## src/rtl/bus_rx_endpoint_pkg.sv

```systemverilog
// bus_rx_endpoint_pkg: shared constants, types and helpers for the bus receive endpoint
// Contents: ID field width, broadcast ID, drop counter type, destination extraction.
package bus_rx_endpoint_pkg;
    localparam int    ID_BITS      = 8;
    localparam logic [ID_BITS-1:0] BROADCAST_ID = 8'hFF;
    typedef logic [7:0] drop_t;
    localparam drop_t DROP_MAX     = 8'hFF;
    // Destination ID sits in the top ID_BITS of a w-bit word, passed zero-extended.
    function automatic logic [ID_BITS-1:0] get_dest(input logic [63:0] word, input int w);
        return word[w-1 -: ID_BITS];
    endfunction
endpackage

```

## src/rtl/bus_fifo.sv

```systemverilog
// bus_fifo: first-word-fall-through FIFO that accepts a push while full if a pop happens in the same cycle
// Ports: clk, reset_n (async active-low); push/d_push write side; pop/d_pop read side
//        (d_pop zero when empty); count occupancy; full, empty flags.
module bus_fifo #(
    parameter int WIDTH = 16,
    parameter int DEPTH = 8
) (
    input  logic                   clk,
    input  logic                   reset_n,
    input  logic                   push,
    input  logic [WIDTH-1:0]       d_push,
    input  logic                   pop,
    output logic [WIDTH-1:0]       d_pop,
    output logic [$clog2(DEPTH):0] count,
    output logic                   full,
    output logic                   empty
);
    localparam int AW = $clog2(DEPTH);
    logic [WIDTH-1:0] r_mem [DEPTH];
    logic [AW-1:0]    r_wr;
    logic [AW-1:0]    r_rd;
    logic [AW:0]      r_cnt;
    logic             w_wr;
    logic             w_rd;
    assign empty = r_cnt == '0;
    assign full  = r_cnt == (AW+1)'(DEPTH);
    assign w_rd  = pop && !empty;
    // When full, the slot being read this cycle is the one being written.
    assign w_wr  = push && (!full || pop);
    assign count = r_cnt;
    assign d_pop = empty ? '0 : r_mem[r_rd];
    always_ff @(posedge clk or negedge reset_n)
        if (!reset_n) begin
            r_wr  <= '0;
            r_rd  <= '0;
            r_cnt <= '0;
        end else begin
            r_wr  <= w_wr ? r_wr + 1'b1 : r_wr;
            r_rd  <= w_rd ? r_rd + 1'b1 : r_rd;
            r_cnt <= r_cnt + {{AW{1'b0}}, w_wr} - {{AW{1'b0}}, w_rd};
        end
    always_ff @(posedge clk)
        if (w_wr) r_mem[r_wr] <= d_push;
endmodule

```

## src/rtl/bus_rx_endpoint.sv

```systemverilog
// bus_rx_endpoint: device-side bus receiver with destination-ID filter, FWFT buffer and overflow drop counter
// Ports: clk, reset_n (async active-low); push/d_push from bus; pop/d_pop/pndng to device;
//        full, count occupancy; drop_cnt saturating count of matching words lost to overflow.
module bus_rx_endpoint
    import bus_rx_endpoint_pkg::*;
#(
    parameter int          width   = 16,
    parameter int          devices = 4,
    parameter logic [7:0]  id      = 8'd0,
    parameter int          depth   = 8
) (
    input  logic                   clk,
    input  logic                   reset_n,
    input  logic                   push,
    input  logic [width-1:0]       d_push,
    input  logic                   pop,
    output logic [width-1:0]       d_pop,
    output logic                   pndng,
    output logic                   full,
    output logic [$clog2(depth):0] count,
    output drop_t                  drop_cnt
);
    logic [ID_BITS-1:0] w_dest;
    logic               w_match;
    logic               w_empty;
    drop_t              r_drop;
    assign w_dest  = get_dest(64'(d_push), width);
    // An out-of-range own ID can only ever receive broadcasts.
    assign w_match = push && ((int'(id) < devices && w_dest == id) || w_dest == BROADCAST_ID);
    assign pndng   = !w_empty;
    assign drop_cnt = r_drop;
    bus_fifo #(.WIDTH(width), .DEPTH(depth)) u_fifo (
        .clk    (clk),
        .reset_n(reset_n),
        .push   (w_match),
        .d_push (d_push),
        .pop    (pop),
        .d_pop  (d_pop),
        .count  (count),
        .full   (full),
        .empty  (w_empty)
    );
    always_ff @(posedge clk or negedge reset_n)
        if (!reset_n) r_drop <= '0;
        else if (w_match && full && !pop && r_drop != DROP_MAX) r_drop <= r_drop + 1'b1;
endmodule

```

## config.mk

```make
export PLATFORM = ihp-sg13g2
export DESIGN_NAME = bus_rx_endpoint
export DESIGN_NICKNAME = d
export VERILOG_FILES = /design/src/rtl/bus_rx_endpoint_pkg.sv /design/src/rtl/bus_fifo.sv /design/src/rtl/bus_rx_endpoint.sv
export SDC_FILE = /design/constraint.sdc
export NUM_CORES = 1
export LEC_CHECK = 0
export ABC_AREA = 1
export BUFFER_PORTS_ARGS = -buffer_cell sg13g2_buf_2
export CORE_MARGIN = 20
export CORE_UTILIZATION = 47
export DETAILED_ROUTE_END_ITERATION = 12
export GPL_TIMING_DRIVEN = 0
export PLACE_DENSITY = 0.72
export SYNTH_ARGS = -nofsm -noshare
export SYNTH_HDL_FRONTEND = slang
export SYNTH_SLANG_ARGS = --single-unit
```

## constraint.sdc

```tcl
create_clock -name clk -period 2.2 [get_ports clk]
set_input_delay 0.44 -clock clk [delete_from_list [all_inputs] [get_ports clk]]
set_output_delay 0.44 -clock clk [all_outputs]
set_load 0.005 [all_outputs]
```

**After elaboration in Yosys (flattened, before gate mapping)**

Memory sizes are Yosys's and may differ from the RTL's.
Cells that the tools add are included.

- Flip-flop bits (word level): 18
- RAM bits: 128
- Bits of input ports: 20
- Output and inout bits: 30
- Word-level logic and storage cells: 29
- Memories: 1

Memory list:

| memory | depth | bits a word | rd ports | clocked after memory_dff | write ports | line | text |
|---|---|---|---|---|---|---|---|
| u_fifo.r_mem | 8 | 16 | 1 | 0 | 1 | bus_fifo.sv:19 | `logic [WIDTH-1:0] r_mem [DEPTH];` |

- Add/sub/neg operators: 5
- Equality and inequality tests: 3
- Muxes and demuxes: 3
- Reductions and logical operators: 13

Operator list:

| cell | number |
|---|---|
| $mux 16 | 1 |
| $add 8x1->8 const B | 1 |
| $eq 8x8->1 const B | 1 |
| $logic_not 8->1 | 1 |
| $ne 8x8->1 const B | 1 |
| $add 3x1->3 const B | 2 |
| $logic_and 1x1->1 | 6 |
| $add 4x1->4 | 1 |
| $eq 4x4->1 const B | 1 |
| $logic_not 4->1 | 1 |
| $sub 4x1->4 | 1 |
| $logic_not 1->1 | 3 |
| $logic_or 1x1->1 | 2 |
| $mux 1 | 2 |

**Longest topological paths before layout**

Gate-level depths: netlist (run 1).

- Depth in word-level cells: 6
- Depth in mapped cells: 14
- Gate-level depth less buffers: 11

**Hierarchy**

A second synthesis (run 1) with hierarchy kept.

- Cell total of the unflattened synthesis: 788
- Area total of the unflattened synthesis: 12888.7 µm²

Modules (own cells, without submodules):

| module | instances | cells an instance | area an instance (µm²) | sequential area each (µm²) |
|---|---|---|---|---|
| bus_fifo | 1 | 710 | 11932.6 | 6760.5 |
| bus_rx_endpoint | 1 | 78 | 956.2 | 391.9 |

**Least setup slack after synthesis (run 1)**

Ideal clock, no wire load.

- Path type: input to register
- Start: input port d_push[14]
- End: memory u_fifo.r_mem[5][5]
- Library setup time: 0.127 ns
- Arrival: 1.335 ns
- Data required time: 2.073 ns
- Path slack: 0.737 ns
- Stages: 13
- Path buffers: 4
- Cell sequence: buf_8 > inv_2 > nand2_2 > nor2_2 > nand2_1 > nand2_1 > nand3_1 > buf_4 > nor2_2 > nand3_1 > buf_2 > buf_4 > o21ai_1

- Longest elaborated chain between the ends: 6
- Elaborated cells between the ends (all ways): 7
- Classes of those cells: eq/ne (1); mux (2); reduce/logical (4)

RTL lines:

| item | line | text |
|---|---|---|
| start: declaration | bus_rx_endpoint.sv:15 | `input logic [width-1:0] d_push,` |
| $eq 8x8->1 / $logic_not 8->1 (equally long branches) | bus_rx_endpoint.sv:29 | `assign w_match = push && ((int'(id) < devices && w_dest == id) \|\| w_dest == BROADCAST_ID);` |
| $logic_or 1x1->1 (*) | bus_rx_endpoint.sv:29 |  |
| $logic_and 1x1->1 (*) | bus_rx_endpoint.sv:29 |  |
| $logic_and 1x1->1 (*) | bus_fifo.sv:29 | `assign w_wr = push && (!full \|\| pop);` |
| $mux 1 (*) | bus_fifo.sv:43 | `if (w_wr) r_mem[r_wr] <= d_push;` |
| $mux 1 (implied by the code) (*) | bus_fifo.sv:43 |  |
| end: declaration | bus_fifo.sv:19 |  |

Every way passes the cells marked *; elsewhere a longest branch is shown, timed or not.

**Worst setup path after layout (run 1)**

- Start: register u_fifo.r_rd[1]
- End: output port d_pop[6]

- Longest elaborated chain between the ends: 2

RTL lines:

| item | line | text |
|---|---|---|
| start: declaration | bus_fifo.sv:21 | `logic [AW-1:0] r_rd;` |
| start signal: assignment | bus_fifo.sv:39 | `r_rd <= w_rd ? r_rd + 1'b1 : r_rd;` |
| $mem_v2 8x16 | - |  |
| $mux 16 | bus_fifo.sv:31 | `assign d_pop = empty ? '0 : r_mem[r_rd];` |
| end: declaration | bus_rx_endpoint.sv:17 | `output logic [width-1:0] d_pop,` |

No other way between the ends.

==> results.cfg, run 1 <==
[outcome]
outcome = complete, but fails checks
violations = fanout limit

[power_and_ir_drop]
p_leak_nw = 715
seq_power_share_pct = 42.8
p_sw_share_pct = 24.2
pwr-share-clk_pct = 36.3
ir_drop_v = 0.0222
power_switching_w = 0.00209
total_power_w = 0.00864
comb_power_share_pct = 20.9
p_int_w = 0.00654
p_per_area_nw_per_um2 = 547

[floorplan]
die_h_um = 203
fp.coreArea_um2 = 25800
die_w_um = 203
num_rows = 42
dieArea_um2 = 41100
ios = 50
taps = 0
start_util_pct = 48.3

[routing]
routedWlPerCell_um = 26.1
drc = 0
drt-initial-drc-count = 349
drt-total-wl_um = 27300
vias_per_cell = 5.56
vias = 5817
drt_pass1_iterations = 5
antenna_left = 0

[placed_design]
gp_congestion = 0.531
dpl_worst_slack_ns = 0.00527
dp_cells = 981
hpwl_um = 20600
io_buffers = 48

[timing]
final.setup.tns_ns = 0
relSlewSlack_pct = 89.3
layout_setup_ws_ns = 0.111
min_period_ns = 2.09
setup_violations = 0
drv_fanout = 1
rsz0062_at_grt = no
worst_pin_slew_ns = 0.269
drv_slew = 0
skew_ns = 0.00684
period_share_pct = 95.0
hold_viol = 0
fmaxAchievable_mhz = 479

[clocking]
cts.sinks = 146
path_clk_slew_ns = 0.03
cts_buffers = 49
clk_latency_ns = 0.37
clock-root-buffer = buf_8
hold_buffers = 0
cts_tree = built
cts_max_level = 5
cts_buffer_depth = 3

[layout]
final_cells = 1046
multi_input_area_um2 = 4440
drive_above_1_share_pct = 15.4
n_antenna_cell = 0
seq_area_um2 = 7150
area_delta_synth_final_pct = 26.9
num-fill-cells = 1369
nNetsFinal = 1054

[synthesis]
yosys_warnings = 1
ys_types = 27
synth_top_cells_by_area = dfrbpq_1, nand2_1, o21ai_1, nand3_1, a21oi_1
yosys-top-cells-count = nand2_1, dfrbpq_1, o21ai_1
synthCells = 763
yosys.area.top_type_share_pct = 57.5
seq_area_frac_synth_pct = 57.5
synth-seq-cells = 146
syn_avg_cell_area_um2 = 16.3
synth-main-ff-cell = dfrbpq_1
yosysTopAreaCell = dfrbpq_1
netlist_area_um2 = 12400
yosysMostFrequentCell = nand2_1

[global_routing]
grt_max_degree = 17
grt_use_total_pct = 8.91
grt_pass1_wl_um = 41700
use_metal4_pct = 0.0963
grtUsagemetal2_pct = 21.8
grt_util_metal3_pct = 14.5
grt_pass1_vias = 6041
antenna_found_initial = 0
grt-ovfl-total = 0
busiest_layer = Metal2

[min_path]
hp-class = flip-flop to flip-flop

[worst_setup_path]
cp.depth = 10
r2r_slack_ns = 0.43
crit_required_ns = 1.76
rr_worst_depth = 13
reg2reg_to = u_fifo.r_mem[4][14]
path_delay_family = buffers and inverters
cp_slowest_cell = dfrbpq_1
start_kind = flip-flop
r2r_start = u_fifo.count[1]
cp-endpoint = d_pop[6]
crit_fanout = 8
crit_start = u_fifo.r_rd[1]
crit_arrival_ns = 1.65
max_stage_delay_ns = 0.17
criticalPathCategory = flip-flop to primary output
crit_buf_inv = 6
crit_path_cell_trace = buf_2 > buf_4 > inv_4 > nor2_2 > buf_1 > buf_4 > a22oi_1 > nand3_1 > and3_1 > buf_2
cp-end-kind = primary output

[job]
maxCapViolCount = 0
## state kept, by name, indices dropped and copies added (netlist names)
register      flops
u_fifo.count      4
u_fifo.r_mem    128
drop_cnt          8
u_fifo.r_wr       3
u_fifo.r_rd       3
## layout make-up
type / count / share of cell area (%)
multi-input cells: 500 / 28.1
clock buffers: 49 / 9.52
inverters: 68 / 2.45
tie cells: 128 / 5.88
flip-flops and latches: 146 / 45.3
repair buffers: 93 / 5.25
clock inverters: 14 / 0.482
plain buffers: 48 / 3.03
## per-stage QoR
step	hold slack [ns]	instance area, um2	util [%]
after floorplan	0.265	13400	-
after global placement	0.275	13800	53.6
after detailed placement	0.280	14100	54.8
after CTS	0.267	15700	61.1
after global routing	0.282	15800	61.3
final	0.286	15800	61.3
## power groups by stage
stage	Clock [W]	Combinational [W]	Sequential, W
2_1_floorplan	0	0.000955	0.00372
3_3_place_gp	0	0.00158	0.00372
3_5_place_dp	0	0.00170	0.00372
4_1_cts	0.00315	0.00175	0.00370
5_1_grt	0.00328	0.00201	0.00370
6_report	0.00313	0.00181	0.00370
## layout by cell type (no fill, tap or decap)
cell / n
a21oi_1: 58
inv_4: 2
buf_1: 49
xor2_1: 4
buf_4: 19
tiehi: 128
inv_2: 3
nor2_1: 11
buf_2: 72
inv_1: 77
buf_8: 34
nand3_1: 61
nand4_1: 1
nor4_1: 1
nand2_2: 7
xnor2_1: 9
nor2b_1: 5
nand2_1: 155
nor2_2: 7
and3_1: 16
a21o_1: 1
o21ai_1: 108
dfrbpq_1: 146
nand2b_1: 34
nor3_2: 1
a22oi_1: 19
and2_1: 2
buf_16: 16
## how the worst min path moves through the flow
stage	startpoint	to	cells after the start
6_report	u_fifo.r_mem[2][12]	u_fifo.r_mem[2][12]	2
4_1_cts	d_push[10]	u_fifo.r_mem[5][10]	3
3_5_place_dp	u_fifo.r_mem[4][5]	u_fifo.r_mem[4][5]	2
3_3_place_gp	u_fifo.r_mem[4][5]	u_fifo.r_mem[4][5]	2
5_1_grt	d_push[10]	u_fifo.r_mem[1][10]	3
2_1_floorplan	u_fifo.r_mem[1][0]	u_fifo.r_mem[1][0]	2
## timing repair
action	4_1_cts	5_1_grt
resized for setup	15	15
setup endpoints to repair	16	16
setup buffers	0	2
pin swaps	1	2
## cell families after synthesis
kind of cell           after synthesis  share of synthesized area (%)
AND/OR/NAND/NOR                    301                           20.2
AO/OA/AOI/OAI                      186                           13.9
flip-flops                         146                           57.5
buffers and inverters              116                           6.85
XOR/XNOR                            13                           1.52
other                                1                         0.0583
## worst reg2reg max path, delay by kind of cell, from the launching register on
family                 cells  stage delay (ns)
DFF                        1             0.17
AOI/OAI and AO/OA          1             0.05
and+or+nand+nor            6             0.54
buffers and inverters      6             0.90
## metal layers
layer / routed length, um / vias to the layer above
Metal1: - / 3057
Metal2: 13900 / 2619
Metal4: 1020 / 2
Metal5: 3 / -
Metal3: 12400 / 139
Note: power is estimated with default switching activity, not from simulation.
==> run 2: changes to the inputs <==
--- a/config.mk
+++ b/config.mk
@@ -6,12 +6,12 @@
 export NUM_CORES = 1
 export LEC_CHECK = 0
 export ABC_AREA = 1
-export BUFFER_PORTS_ARGS = -buffer_cell sg13g2_buf_2
+export BUFFER_PORTS_ARGS = -buffer_cell sg13g2_buf_4
 export CORE_MARGIN = 20
 export CORE_UTILIZATION = 47
 export DETAILED_ROUTE_END_ITERATION = 12
 export GPL_TIMING_DRIVEN = 0
-export PLACE_DENSITY = 0.72
+export PLACE_DENSITY = 0.74
 export SYNTH_ARGS = -nofsm -noshare
 export SYNTH_HDL_FRONTEND = slang
 export SYNTH_SLANG_ARGS = --single-unit
==> constraint.sdc (replaced) <==
create_clock -name clk -period 1.8 [get_ports clk]
set_input_delay 0.36 -clock clk [delete_from_list [all_inputs] [get_ports clk]]
set_output_delay 0.36 -clock clk [all_outputs]
set_load 0.005 [all_outputs]
==> run 2 against run 1 <==
Effect of this change: critical endpoint is now d_pop[0]; power grew 31%; register-to-register slack lost 0.24 ns; utilization grew 2.7 points; sequential power grew 24%; worst setup slack lost 0.079 ns; final area grew 4.4%; the run still ends with fanout limit unresolved.
==> results.cfg, run 2 (synthesis results as in run 1) <==
[timing]
setup_violations = 0
skew_ns = 0.0127
fmaxAchievable_mhz = 565
relSlewSlack_pct = 88.5
worst_pin_slew_ns = 0.288
period_share_pct = 98.2
drv_slew = 0
min_period_ns = 1.77
drv_fanout = 1
rsz0062_at_grt = yes
final.setup.tns_ns = 0
hold_viol = 0
layout_setup_ws_ns = 0.0316

[routing]
antenna_left = 0
routedWlPerCell_um = 26.4
drt-initial-drc-count = 252
drt-total-wl_um = 27800
vias_per_cell = 5.69
drc = 0
drt_pass1_iterations = 4
vias = 5999

[worst_setup_path]
r2r_start = u_fifo.count[1]
crit_fanout = 8
path_delay_family = buffers and inverters
cp_slowest_cell = dfrbpq_2
cp-end-kind = primary output
criticalPathCategory = flip-flop to primary output
crit_arrival_ns = 1.41
crit_buf_inv = 4
crit_start = u_fifo.r_rd[1]
max_stage_delay_ns = 0.24
rr_worst_depth = 11
crit_required_ns = 1.44
crit_path_cell_trace = inv_8 > nor2_2 > buf_2 > buf_8 > a22oi_1 > nand3_1 > and3_1 > buf_4
reg2reg_to = u_fifo.r_mem[5][14]
r2r_slack_ns = 0.19
start_kind = flip-flop

[floorplan]
num_rows = 42
ios = 50
start_util_pct = 48.3
fp.coreArea_um2 = 25800
die_w_um = 203
dieArea_um2 = 41100
taps = 0
die_h_um = 203

[clocking]
clock-root-buffer = buf_8
cts_buffers = 49
path_clk_slew_ns = 0.03
clk_latency_ns = 0.38
cts_tree = built
cts_buffer_depth = 3
cts.sinks = 146
cts_max_level = 5

[global_routing]
grt_pass1_wl_um = 42100
antenna_found_initial = 0
grt_max_degree = 17
grt-ovfl-total = 0
grt_use_total_pct = 9.00
grt_pass1_vias = 6024

[placed_design]
gp_congestion = 0.526
dp_cells = 980
hpwl_um = 20800
post_dp_cell_area_um2 = 14400
dpl_worst_slack_ns = -0.332
io_buffers = 48

[job]
maxCapViolCount = 0

[power_and_ir_drop]
p_per_area_nw_per_um2 = 685
ir_drop_v = 0.00935
p_leak_nw = 700

[layout]
postLayoutCoreUtil_pct = 64.0
area_delta_synth_final_pct = 32.5
num-fill-cells = 1283
final_common_cell = nand2_1
final_cells = 1055
seq_area_um2 = 7160
largest_reg_flops = 128
largest_register = u_fifo.r_mem
drive_above_1_share_pct = 18.4
multi_input_area_um2 = 4460
nNetsFinal = 1063
final_area_um2 = 16500
n_antenna_cell = 0
layout_common_cells = nand2_1, dfrbpq_1, tiehi

[outcome]
violations = fanout limit
outcome = complete, but fails checks

[min_path]
hp-class = input pin to asynchronous set/reset pin
-- run 2: cell count changes in the layout (fill, tap and decap cells not counted), moves of 3 or more --
cell	previous run	this run
dfrbpq_2	0	3
dfrbpq_1	146	143
a21oi_2	0	4
and3_1	16	11
buf_2	72	27
buf_1	49	39
a21oi_1	58	54
buf_4	19	60
buf_8	34	57
and3_2	0	5
-- run 2: timing repair --
item,in CTS,in global routing
pin swaps,13,26
setup buffers,12,4
hold buffers,0,0
gates resized for setup,72,30
setup endpoints to repair,17,19
-- run 2: layout make-up --
type | count | share of cell area [%]
sequential | 146 | 43.4
multi-input combinational | 500 | 27.1
clock buffer | 49 | 9.12
timing repair buffer | 105 | 8.65
tie | 128 | 5.63
buffer | 45 | 3.27
inverter | 68 | 2.40
clock inverter | 14 | 0.462
-- run 2: worst max path at each step --
stage / end / depth (start not counted)
after floorplan: u_fifo.r_mem[5][5] / 13
after global placement: d_pop[15] / 8
after detailed placement: d_pop[14] / 10
after CTS: d_pop[2] / 9
after global routing: d_pop[11] / 10
final: d_pop[0] / 8
-- run 2: report_power, final --
group | internal, W | switching (W)
Combinational | 0.00146 | 0.00143
Clock | 0.00266 | 0.00118
Sequential | 0.00447 | 0.0000982
-- run 2: stage by stage --
step                      total power, W  hold slack [ns]
after detailed placement         0.00682            0.279
after floorplan                  0.00571            0.265
after global routing              0.0117            0.146
after global placement           0.00664            0.276
after CTS                         0.0111            0.157
final                             0.0113            0.176
-- run 2: per-layer routing --
| metal | global-route usage [%] | wire, um |
|---|---|---|
| Metal2 | 22.2 | 14300 |
| Metal4 | 0 | 974 |
| Metal3 | 14.6 | 12600 |
| Metal5 | 0 | 0 |
==> run 3: changes to the inputs <==
--- a/config.mk
+++ b/config.mk
@@ -7,11 +7,12 @@
 export LEC_CHECK = 0
 export ABC_AREA = 1
 export BUFFER_PORTS_ARGS = -buffer_cell sg13g2_buf_4
+export CORE_ASPECT_RATIO = 2
 export CORE_MARGIN = 20
 export CORE_UTILIZATION = 47
 export DETAILED_ROUTE_END_ITERATION = 12
 export GPL_TIMING_DRIVEN = 0
-export PLACE_DENSITY = 0.74
+export PLACE_DENSITY = 0.66
 export SYNTH_ARGS = -nofsm -noshare
 export SYNTH_HDL_FRONTEND = slang
 export SYNTH_SLANG_ARGS = --single-unit
==> run 3 against run 2 <==
Effect of this change: the run ends with fanout limit, setup timing unresolved; combinational power grew 15%; global-route usage grew 0.75 points; clock skew is essentially flat; final cell count is essentially flat; sequential power is essentially flat; critical endpoint is now d_pop[5].
==> results.cfg, run 3 (synthesis results as in run 1) <==
[routing]
antenna_left = 0
vias_per_cell = 5.88
drt-initial-drc-count = 413
drc = 0
drt_pass1_iterations = 5
drt-total-wl_um = 29500
routedWlPerCell_um = 27.9
vias = 6204

[global_routing]
grt_pass1_vias = 6033
grt_use_total_pct = 9.75
grt_max_degree = 17
antenna_found_initial = 0
grt-ovfl-total = 0
grt_pass1_wl_um = 43700

[timing]
setup_violations = 3
worst_pin_slew_ns = 0.300
min_period_ns = 1.83
drv_fanout = 1
period_share_pct = 102
final.setup.tns_ns = -0.0677
relSlewSlack_pct = 88.0
hold_ws_ns = 0.222
rsz0062_at_grt = yes
layout_setup_ws_ns = -0.0321
hold_viol = 0
drv_slew = 0
skew_ns = 0.0129
fmaxAchievable_mhz = 546

[layout]
final_area_um2 = 16900
drive_above_1_share_pct = 18.8
num-fill-cells = 1296
largest_reg_flops = 128
seq_area_um2 = 7160
n_antenna_cell = 0
nNetsFinal = 1064
final_cells = 1056
final_common_cell = nand2_1
layout_common_cells = nand2_1, dfrbpq_1, tiehi
largest_register = u_fifo.r_mem
area_delta_synth_final_pct = 35.4
postLayoutCoreUtil_pct = 64.8
multi_input_area_um2 = 4470

[clocking]
clock-root-buffer = buf_8
cts.sinks = 146
cts_tree = built
cts_buffer_depth = 3
cts_buffers = 49
cts_max_level = 5
path_clk_slew_ns = 0.02
clk_latency_ns = 0.37

[min_path]
hp-class = input pin to flip-flop

[floorplan]
die_w_um = 155
taps = 0
start_util_pct = 47.8
ios = 50
fp.coreArea_um2 = 26000
die_h_um = 270
dieArea_um2 = 41900
num_rows = 60

[worst_setup_path]
crit_fanout = 5
max_stage_delay_ns = 0.21
crit_path_cell_trace = buf_8 > nor2_2 > buf_8 > buf_16 > a22oi_1 > nand3_1 > and3_2 > buf_8
crit_required_ns = 1.44
crit_arrival_ns = 1.47
cp-end-kind = primary output
crit_path_frequent_cell = buf_8
criticalPathCategory = flip-flop to primary output
cp_slowest_cell = dfrbpq_2
start_kind = flip-flop

[outcome]
violations = fanout limit, setup timing
outcome = complete, but fails checks

[placed_design]
gp_congestion = 0.525
dp_cells = 981
io_buffers = 48
hpwl_um = 22400
post_dp_cell_area_um2 = 14400

[power_and_ir_drop]
ir_drop_v = 0.0120
p_leak_nw = 701
p_per_area_nw_per_um2 = 695

[job]
maxCapViolCount = 0
-- run 3: through the flow --
stage | setup WS (ns) | power, W
final | -0.0321 | 0.0117
after global routing | -0.0797 | 0.0121
after CTS | -0.0534 | 0.0113
after detailed placement | -0.389 | 0.00686
after global placement | -0.106 | 0.00671
after floorplan | 0.417 | 0.00571
-- run 3: path summary, 6_finish.rpt --
kind	start	end	slack (ns)	depth (start not counted)
worst max-delay path	u_fifo.r_rd[0]	d_pop[5]	-0.03	8
worst max register to register	drop_cnt[0]	drop_cnt[1]	0.20	10
worst min register to register	u_fifo.r_mem[2][12]	u_fifo.r_mem[2][12]	0.29	2
max in group asynchronous	reset_n	u_fifo.r_rd[1]	1.08	3
worst min-delay path	d_push[12]	u_fifo.r_mem[5][12]	0.22	3
min in group asynchronous	reset_n	drop_cnt[3]	0.37	2
-- run 3: timing repair --
action                     CTS  global route
setup endpoints to repair   24            24
pin swaps                   29            29
setup buffers               11             5
gates resized for setup     84            43
hold buffers                 0             0
hold endpoints to repair     0             0
-- run 3: worst max-delay path: cells and delay by family (launching register included) --
| family | cells | cell delay [ns] |
|---|---|---|
| DFF | 1 | 0.21 |
| and+or+nand+nor | 3 | 0.40 |
| buffers and inverters | 4 | 0.37 |
| AOI/OAI and AO/OA | 1 | 0.13 |
-- run 3: final cells by class --
class,count,share of cell area (%)
multi-input cells,500,26.5
clock buffers,49,8.92
repair buffers,106,9.83
flip-flops and latches,146,42.5
tie cells,128,5.51
clock inverters,14,0.452
inverters,68,2.39
plain buffers,45,3.89
-- run 3: routing by layer --
| layer | track usage (%) | vias up | wire [um] |
|---|---|---|---|
| Metal1 | - | 3089 | - |
| Metal2 | 27.9 | 2891 | 16400 |
| Metal3 | 12.2 | 222 | 10800 |
| Metal4 | 0.907 | 2 | 2210 |
| Metal5 | 0 | - | 9 |
-- run 3: power breakdown --
part	switching, W	internal [W]	total (W)
Clock	0.00117	0.00266	0.00382
Sequential	0.000102	0.00447	0.00458
Combinational	0.00151	0.00180	0.00331
